**src/rtl/csi2_pkg.sv**
```systemverilog
// rtl/csi2_pkg.sv - shared CSI-2 helpers: header ECC, CRC-16 byte step, FSM states
package csi2_pkg;

  localparam logic [5:0] CSI2_SHORT_DT_MAX = 6'h0F;

  typedef enum logic [1:0] {
    ST_IDLE = 2'd0,
    ST_HDR  = 2'd1,
    ST_PLD  = 2'd2,
    ST_FTR  = 2'd3
  } csi2_state_e;

  // Same parity equations the RX header decoder uses for its syndrome.
  function automatic logic [5:0] csi2_hdr_ecc(input logic [23:0] d);
    logic [5:0] p;
    p[0] = d[0] ^ d[1] ^ d[2] ^ d[4] ^ d[5] ^ d[7] ^ d[10] ^ d[11] ^ d[13] ^
           d[16] ^ d[20] ^ d[21] ^ d[22] ^ d[23];
    p[1] = d[0] ^ d[1] ^ d[3] ^ d[4] ^ d[6] ^ d[8] ^ d[10] ^ d[12] ^ d[14] ^
           d[17] ^ d[20] ^ d[21] ^ d[22] ^ d[23];
    p[2] = d[0] ^ d[2] ^ d[3] ^ d[5] ^ d[6] ^ d[9] ^ d[11] ^ d[12] ^ d[15] ^
           d[18] ^ d[20] ^ d[21] ^ d[22];
    p[3] = d[1] ^ d[2] ^ d[3] ^ d[7] ^ d[8] ^ d[9] ^ d[13] ^ d[14] ^ d[15] ^
           d[19] ^ d[20] ^ d[21] ^ d[23];
    p[4] = d[4] ^ d[5] ^ d[6] ^ d[7] ^ d[8] ^ d[9] ^ d[16] ^ d[17] ^ d[18] ^
           d[19] ^ d[20] ^ d[22] ^ d[23];
    p[5] = d[10] ^ d[11] ^ d[12] ^ d[13] ^ d[14] ^ d[15] ^ d[16] ^ d[17] ^
           d[18] ^ d[19] ^ d[21] ^ d[22] ^ d[23];
    return p;
  endfunction

  // Reflected x^16+x^12+x^5+1, one byte, LSB first.
  function automatic logic [15:0] csi2_crc16_byte(input logic [15:0] crc,
                                                  input logic [7:0]  data);
    logic [15:0] c;
    c = crc ^ {8'h00, data};
    for (int i = 0; i < 8; i++) begin
      c = c[0] ? ((c >> 1) ^ 16'h8408) : (c >> 1);
    end
    return c;
  endfunction

endpackage

```
**src/rtl/csi2_crc16_32.sv**
```systemverilog
// rtl/csi2_crc16_32.sv - combinational CRC-16 update over up to four strobed bytes
module csi2_crc16_32
  import csi2_pkg::*;
(
  input  logic [15:0] crc_in,
  input  logic [31:0] data,
  input  logic [3:0]  strb,
  output logic [15:0] crc_out
);

  always_comb begin
    crc_out = crc_in;
    for (int i = 0; i < 4; i++) begin
      if (strb[i]) begin
        crc_out = csi2_crc16_byte(crc_out, data[8*i +: 8]);
      end
    end
  end

endmodule

```
**src/rtl/csi2_pkt_enc.sv**
```systemverilog
// rtl/csi2_pkt_enc.sv - CSI-2 TX packet framer: ECC header, payload, CRC-16 footer
module csi2_pkt_enc
  import csi2_pkg::*;
#(
  parameter logic CRC_EN = 1'b1
) (
  input  logic        clk_i,
  input  logic        srst_i,
  input  logic        hdr_valid_i,
  output logic        hdr_ready_o,
  input  logic [1:0]  hdr_vc_i,
  input  logic [5:0]  hdr_dt_i,
  input  logic [15:0] hdr_wc_i,
  input  logic        pld_valid_i,
  output logic        pld_ready_o,
  input  logic [31:0] pld_data_i,
  output logic        tx_valid_o,
  input  logic        tx_ready_i,
  output logic [31:0] tx_data_o,
  output logic [3:0]  tx_strb_o,
  output logic        tx_sop_o,
  output logic        tx_eop_o
);

  localparam logic [1:0] S_IDLE = ST_IDLE;
  localparam logic [1:0] S_HDR  = ST_HDR;
  localparam logic [1:0] S_PLD  = ST_PLD;
  localparam logic [1:0] S_FTR  = ST_FTR;

  logic [1:0]  state;
  logic [15:0] crc;
  logic [15:0] crc_upd;
  logic [15:0] rem;
  logic        pkt_short;

  logic        out_free;
  logic        hdr_fire;
  logic        pld_fire;
  logic        hdr_is_short;
  logic [23:0] hdr_d;
  logic [31:0] hdr_word;
  logic [3:0]  word_strb;
  logic [31:0] word_data;
  logic [15:0] rem_step;
  logic [15:0] ftr_crc;

  assign out_free     = !tx_valid_o || tx_ready_i;
  assign hdr_ready_o  = (state == S_IDLE) && out_free && !srst_i;
  assign pld_ready_o  = (state == S_PLD) && out_free && (rem != 16'd0);
  assign hdr_fire     = hdr_valid_i && hdr_ready_o;
  assign pld_fire     = pld_valid_i && pld_ready_o;

  assign hdr_d        = {hdr_wc_i, hdr_vc_i, hdr_dt_i};
  assign hdr_word     = {2'b00, csi2_hdr_ecc(hdr_d), hdr_d};
  assign hdr_is_short = (hdr_dt_i <= CSI2_SHORT_DT_MAX);
  assign ftr_crc      = CRC_EN ? crc : 16'hFFFF;

  // Fewer than four bytes left means this is the final, partial word.
  always_comb begin
    word_strb = 4'hF;
    rem_step  = 16'd4;
    if (rem < 16'd4) begin
      rem_step = rem;
      case (rem[1:0])
        2'd1:    word_strb = 4'b0001;
        2'd2:    word_strb = 4'b0011;
        2'd3:    word_strb = 4'b0111;
        default: word_strb = 4'b0000;
      endcase
    end
  end

  always_comb begin
    word_data = 32'h0;
    for (int i = 0; i < 4; i++) begin
      word_data[8*i +: 8] = word_strb[i] ? pld_data_i[8*i +: 8] : 8'h00;
    end
  end

  csi2_crc16_32 u_crc (
    .crc_in  (crc),
    .data    (pld_data_i),
    .strb    (word_strb),
    .crc_out (crc_upd)
  );

  always_ff @(posedge clk_i or posedge srst_i) begin
    if (srst_i) begin
      state      <= S_IDLE;
      crc        <= 16'hFFFF;
      rem        <= 16'd0;
      pkt_short  <= 1'b0;
      tx_valid_o <= 1'b0;
      tx_data_o  <= 32'h0;
      tx_strb_o  <= 4'h0;
      tx_sop_o   <= 1'b0;
      tx_eop_o   <= 1'b0;
    end else begin
      // Output word consumed and nothing new loaded below: go empty.
      if (out_free) begin
        tx_valid_o <= 1'b0;
      end
      case (state)
        S_IDLE: begin
          if (hdr_fire) begin
            crc        <= 16'hFFFF;
            rem        <= hdr_is_short ? 16'd0 : hdr_wc_i;
            pkt_short  <= hdr_is_short;
            tx_valid_o <= 1'b1;
            tx_data_o  <= hdr_word;
            tx_strb_o  <= 4'hF;
            tx_sop_o   <= 1'b1;
            tx_eop_o   <= hdr_is_short;
            state      <= S_HDR;
          end
        end
        S_HDR: begin
          if (out_free) begin
            if (pkt_short) begin
              state <= S_IDLE;
            end else if (rem != 16'd0) begin
              state <= S_PLD;
            end else begin
              state <= S_FTR;
            end
          end
        end
        S_PLD: begin
          if (pld_fire) begin
            crc        <= crc_upd;
            rem        <= rem - rem_step;
            tx_valid_o <= 1'b1;
            tx_data_o  <= word_data;
            tx_strb_o  <= word_strb;
            tx_sop_o   <= 1'b0;
            tx_eop_o   <= 1'b0;
            if (rem <= 16'd4) begin
              state <= S_FTR;
            end
          end
        end
        S_FTR: begin
          if (out_free) begin
            tx_valid_o <= 1'b1;
            tx_data_o  <= {16'h0000, ftr_crc};
            tx_strb_o  <= 4'b0011;
            tx_sop_o   <= 1'b0;
            tx_eop_o   <= 1'b1;
            state      <= S_IDLE;
          end
        end
        default: state <= S_IDLE;
      endcase
    end
  end

endmodule

```
**config.mk**
```make
export PLATFORM = asap7
export DESIGN_NAME = csi2_pkt_enc
export DESIGN_NICKNAME = d
export VERILOG_FILES = /design/src/rtl/csi2_pkg.sv /design/src/rtl/csi2_crc16_32.sv /design/src/rtl/csi2_pkt_enc.sv
export SDC_FILE = /design/constraint.sdc
export NUM_CORES = 1
export LEC_CHECK = 0
export ABC_CLOCK_PERIOD_IN_PS = 2710
export CAP_MARGIN = 10
export CORE_ASPECT_RATIO = 0.9
export CORE_MARGIN = 1.2
export CORE_UTILIZATION = 30
export CORNER = WC
export DETAILED_ROUTE_END_ITERATION = 10
export DONT_BUFFER_PORTS = 1
export HOLD_SLACK_MARGIN = 5.0
export PLACE_DENSITY = 0.43
export RECOVER_POWER = 25
export SYNTH_ARGS = -nofsm -noshare
export SYNTH_HDL_FRONTEND = slang
export SYNTH_SLANG_ARGS = --single-unit
export TNS_END_PERCENT = 50
```
**constraint.sdc**
```tcl
# times in ps, capacitances in fF
create_clock -name clk_i -period 2710 [get_ports clk_i]
set_input_delay 135.5 -clock clk_i [delete_from_list [all_inputs] [get_ports clk_i]]
set_output_delay 135.5 -clock clk_i [all_outputs]
set_load 2 [all_outputs]
```
==> impl_metrics.tcl, run 1 <==
set metrics [dict create \
    max-cap-violations 0 \
    die_area_sq_um 449 \
    synth_area_per_cell_sq_um 0.133 \
    start_util 0.306 \
    dpl.hpwl_mm 2.75 \
    syn_to_final_growth_pct 5.87 \
    rsz0062_at_grt "no" \
    ant_nets 0 \
    post_drt_wl_per_cell_um 3.55 \
    cts_post_setup_buffers_inserted 0 \
    drive_gt1_frac 0.354 \
    clk_latency_ps 97 \
    io_buffers 0 \
    die_w_um 22.2 \
    grt_max_degree 36 \
    crit_slowest_cell "DFFASRHQNx1" \
    finalCritPeriodShare 0.359 \
    synth_area_sq_um 106 \
    synth.distinct_cells 41 \
    yosysSeqAreaShare 0.265 \
    worstSetupStartpointType "flop" \
    clk_path_buf_depth 2 \
    worstPathMaxFanout 6 \
    cts_tree "built" \
    die_h_um 20.2 \
    skew_ps 8.44 \
    numCtsBuffers 9 \
    hold_class "in2reg" \
    fin_nets 906 \
    synth-async-reset-ratio 1.00 \
    crit_top_cell "XNOR2x1" \
    drt_iter0_markers 182 \
    crit_buf_inv 0 \
    track_usage 0.0914 \
    fmax_ghz 1.03 \
    cts-root-buf "BUFx4" \
    finalSetupViolations 0 \
    totalWireLength_mm 3.48 \
    synth_cells 795 \
    vias 8051 \
    tns_ps 0 \
    slew_viol_final 0 \
    ios 102 \
    holdBufCountCts 0 \
    diodes 0 \
    crit_path_end_kind "flop" \
    slowest_delay_ps 151 \
    cp.arrival_ps 1040 \
    post_cts_resized 0 \
    gp_congestion 0.586 \
    ys_ff_latch 74 \
    cts-htree-levels 3 \
    cp.required_ps 2777 \
    cts.sinks 74 \
    overflow 0 \
    via_per_inst 8.22 \
    rows 65 \
    hold_viol 0 \
    timing.final.crit_period_ps 972 \
    path_cells "XNOR2x1, XOR2x2, XOR2x2, XNOR2x2, OA22x2, XNOR2x1, AND4x1, OR5x2, XNOR2x1, XNOR2x1, OA21x2, XNOR2x1, XOR2x1, OA222x2" \
    drt_pass1_iterations 4 \
    max_slew_margin 0.0171 \
    post-route-drc-count 0 \
    status "finished clean" \
    ys_warn_count 1 \
    clkTransAtPathRegs_ps 40 \
    core_sq_um 347 \
    crit_family "XOR/XNOR gates" \
    path_class "reg2reg" \
    grt_pass1_wl_mm 4.79 \
    synth_top_flop_cell "DFFASRHQNx1" \
    worst_pin_slew_ps 315 \
    grt_pass1_vias 6735 \
]
-- metal layers --
| metal | up-vias | global-route usage | routed length (um) |
|---|---|---|---|
| M1 | 2745 | - | - |
| M3 | 495 | 0.163 | 1500 |
| M7 | - | 0 | 0 |
| M2 | 4720 | 0.220 | 1450 |
| M6 | 0 | 0 | 5 |
| M5 | 2 | 0.0281 | 173 |
| M4 | 89 | 0.0390 | 340 |
-- cell families (layout without fill, tap and decap cells) --
family | count (synthesis) | in the layout | share of synthesized area
and+or+nand+nor | 207 | 207 | 0.183
AOI/OAI and AO/OA | 235 | 235 | 0.252
xor gates and xnor gates | 152 | 152 | 0.234
DFF | 74 | 74 | 0.265
buffers and inverters | 126 | 108 | 0.0662
other | 1 | 74 | 0.000413
-- sequential cells by signal, summed over array words and instances (netlist names) --
register and cells:
crc 16, pkt_short 1, rem 16, state 2
tx_data_o 32, tx_eop_o 1, tx_sop_o 1, tx_strb_o 4
tx_valid_o 1
-- area by class of cell --
class / instances / area (sq um)
clock buffers: 13 / 1.65
clock inverters: 3 / 0.233
fillers: 1651 / 235
inverters: 80 / 3.50
multi-input cells: 594 / 70.9
flip-flops and latches: 74 / 28.1
well taps: 130 / 3.79
tie cells: 74 / 3.24
repair buffers: 12 / 0.875
-- metrics by stage --
step / setup WS, ps / utilization / cell area [sq um] / instances / hold WS (ps)
after floorplan: 1718 / - / 109 / 868 / 78.2
after global placement: 1743 / 0.318 / 110 / 964 / 80.3
after detailed placement: 1750 / 0.318 / 110 / 964 / 81.3
after CTS: 1743 / 0.324 / 112 / 980 / 17.7
after global routing: 1718 / 0.324 / 112 / 980 / 28.4
final: 1738 / 0.324 / 112 / 980 / 38.3
-- worst reg2reg max path: stages (launching register included) --
cell and delay [ps]:
DFFASRHQNx1 151, XNOR2x1 79, XOR2x2 66, XOR2x2 60
XNOR2x2 54, OA22x2 45, XNOR2x1 45, AND4x1 33
OR5x2 98, XNOR2x1 60, XNOR2x1 52, OA21x2 51
XNOR2x1 54, XOR2x1 44, OA222x2 52
-- final timing paths --
path                       cells after the start         start  slack, ps            to
max in group asynchronous                      2        srst_i       2290       crc[13]
setup reg to reg                              14        crc[0]       1738       crc[10]
setup / recovery                              14        crc[0]       1738       crc[10]
hold reg to reg                                1  tx_strb_o[0]         81  tx_strb_o[0]
hold / removal                                 1  hdr_wc_i[15]         38       rem[15]
min in group asynchronous                      1        srst_i         90  tx_strb_o[3]
-- placed cells by master (no fill, tap or decap), drive strengths merged, types with 3 or more instances in the layout --
cell / n
XNOR2: 111
INV: 83
AO21: 80
DFFASRHQN: 74
TIEHI: 74
AND3: 42
OA21: 42
XOR2: 41
AND2: 38
NAND2: 37
OA211: 28
BUF: 25
OR3: 24
AO221: 19
NOR2: 18
OR2: 17
AOI21: 15
AND4: 13
OAI21: 10
AO222: 9
NOR3: 7
AO32: 7
OAI22: 6
OR4: 4
AOI22: 4
OA22: 4
OA222: 4
NAND3: 3
AOI211: 3
-- Yosys cell counts, types with 4 or more instances --
| master | number | area share |
|---|---|---|
| OA21x2 | 42 | 0.040 |
| OAI22x1 | 6 | 0.0083 |
| OR2x2 | 17 | 0.014 |
| XNOR2x1 | 26 | 0.043 |
| NOR2x1 | 18 | 0.015 |
| NOR3x1 | 7 | 0.011 |
| XOR2x2 | 40 | 0.061 |
| DFFASRHQNx1 | 74 | 0.26 |
| OR3x1 | 24 | 0.020 |
| AOI21x1 | 15 | 0.017 |
| AO21x1 | 80 | 0.066 |
| OA211x2 | 28 | 0.031 |
| AND2x2 | 38 | 0.031 |
| AOI22x1 | 4 | 0.0055 |
| AO32x1 | 7 | 0.0077 |
| INVx1 | 80 | 0.033 |
| OA22x2 | 4 | 0.0055 |
| AO221x1 | 19 | 0.026 |
| XNOR2x2 | 85 | 0.13 |
| AND3x1 | 42 | 0.035 |
| AND4x1 | 13 | 0.013 |
| BUFx2 | 43 | 0.030 |
| NAND2x1 | 37 | 0.031 |
| OAI21x1 | 10 | 0.011 |
| OA222x2 | 4 | 0.0066 |
| OR4x1 | 4 | 0.0039 |
| AO222x2 | 9 | 0.015 |
Power of run 1 is not shown: default switching activity piles up to over one toggle a cycle in this logic, so the estimate is an artifact.
==> run 2, diff against run 1 <==
- ABC_CLOCK_PERIOD_IN_PS: 2710 -> 780
- PLACE_DENSITY: 0.43 -> 0.45
- clock period: 2710 -> 780 ps (I/O delays scaled with it)
==> run 2 against run 1 <==
  * The run now ends with negative setup slack unresolved
  * Via count rose by 13%
  * Critical endpoint is now crc[2]
  * Global-route usage increased by 0.84 points
  * Routed wire length rose by 8.4%
  * Flip-flop and latch count did not move
  * Highest routed layer is now M5
==> impl_metrics.tcl, run 2 (synthesis gave the netlist of run 1 again) <==
set metrics [dict create \
    die_h_um 20.2 \
    use_m4 0.0329 \
    core_sq_um 347 \
    skew_ps 7.58 \
    path_cells "XNOR2x1, XOR2x2, XOR2x2, XNOR2x2, OA22x2, XOR2x2, XNOR2x2, OA211x2, OR3x1, XNOR2x1, XNOR2x1, XNOR2x1, XNOR2x1, OA222x2" \
    cts-root-buf "BUFx4" \
    vias 9080 \
    final_cell_mix "211 x BUFx2, 85 x XNOR2x2, 80 x INVx1" \
    diodes 0 \
    die_w_um 22.2 \
    numCtsBuffers 9 \
    status "complete, but fails checks" \
    wl_m4_um 395 \
    max-cap-violations 0 \
    worst_pin_slew_ps 211 \
    totalWireLength_mm 3.77 \
    fin_nets 1137 \
    overflow 0 \
    grt_pass1_wl_mm 5.24 \
    reg_top3 "tx_data_o: 32 flops, crc: 16 flops, rem: 16 flops" \
    finalSetupViolations 16 \
    tns_ps -659 \
    via_per_inst 7.50 \
    finalCritPeriodShare 1.07 \
    post-route-drc-count 0 \
    clkTransAtPathRegs_ps 38 \
    rsz0062_at_grt "yes" \
    wl_m3_mm 1.69 \
    timing.final.crit_period_ps 837 \
    hold_class "in2reg" \
    dpl.hpwl_mm 2.95 \
    layout_commonest_cell "BUFx2" \
    cts.sinks 74 \
    max_slew_margin 0.341 \
    die_area_sq_um 449 \
    syn_to_final_growth_pct 23.2 \
    crit_top_cell "XNOR2x1" \
    rows 65 \
    regArea_sq_um 28.1 \
    grt_pass1_vias 7849 \
    crit_slowest_cell "DFFASRHQNx1" \
    post-route-util 0.377 \
    cts-htree-levels 3 \
    drt_pass1_iterations 4 \
    holdPathStages 4 \
    regMostFlops "tx_data_o" \
    path_class "reg2reg" \
    gp_congestion 0.588 \
    cts_tree "built" \
    start_util 0.306 \
    hold_viol 0 \
    io_buffers 0 \
    largest_reg_flops 32 \
    cp.arrival_ps 908 \
    clk_latency_ps 97 \
    worstSetupStartpointType "flop" \
    grt_use_m3 0.185 \
    track_usage 0.0998 \
    crit_path_end_kind "flop" \
    grt_max_degree 38 \
    ant_nets 0 \
    worstPathMaxFanout 3 \
    multiInputGateArea_sq_um 71.4 \
    setup_ws_ps -57.2 \
    violations "negative setup slack" \
    ios 102 \
    slowest_delay_ps 107 \
    reg2regPathDepth 14 \
    fmax_ghz 1.19 \
    drive_gt1_frac 0.505 \
    cp.required_ps 851 \
    clk_path_buf_depth 2 \
    drt_iter0_markers 184 \
    post_drt_wl_per_cell_um 3.11 \
    grt_use_m2 0.248 \
    slew_viol_final 0 \
    nFillCells 1817 \
    wl_m2_mm 1.57 \
    top_usage_layer "M2" \
]
[run 2: cell types whose count changed in the layout (fill, tap and decap cells not counted), sizes merged]
cell  change
BUF     +230
[run 2: timing repair]
action                                 4_1_cts  5_1_grt
endpoints found under the hold margin       77        3
cloned                                       0        0
resized for setup                           23        1
setup endpoints to repair                   16       16
pin swaps                                   38        5
setup buffers                                9        1
hold buffers                                78        4
[run 2: final cells by class]
| class | instances | share of cell area |
|---|---|---|
| well taps | 130 | 0.0290 |
| clock buffers | 12 | 0.0115 |
| clock inverters | 3 | 0.00190 |
| tie cells | 74 | 0.0248 |
| flip-flops and latches | 74 | 0.215 |
| repair buffers | 243 | 0.145 |
| inverters | 80 | 0.0268 |
| multi-input cells | 594 | 0.547 |
[run 2: critical path: cells and delay by family (launching register included)]
kind                      cells  cell delay (ps)
AOI/OAI and AO/OA             3              143
xor gates and xnor gates     10              500
DFF                           1              107
and+or+nand+nor               1               58
[run 2: final timing paths]
kind	from	to	slack, ps
setup / recovery	crc[0]	crc[2]	-57
hold / removal	pld_data_i[30]	crc[9]	11
setup reg to reg	crc[0]	crc[2]	-57
hold reg to reg	tx_strb_o[0]	tx_strb_o[0]	83
max in group asynchronous	srst_i	crc[8]	613
min in group asynchronous	srst_i	tx_data_o[24]	62
[run 2: per-stage QoR]
step	cells	cell area, sq um	setup WS, ps	hold slack, ps
after floorplan	868	109	-68.9	47.2
after global placement	1103	121	-97.8	41.7
final	1210	131	-57.2	10.8
after detailed placement	1103	121	-92.8	41.6
after CTS	1205	130	-60.3	5.24
after global routing	1210	131	-77.6	5.21
[run 2: metal layers]
metal  vias up  part of all wire
M7           -                 0
M6           0                 0
M5           0             0.031
M4          73              0.10
M3         594              0.45
M2        5206              0.42
M1        3207                 -
Power of run 2 is left out for the same reason.
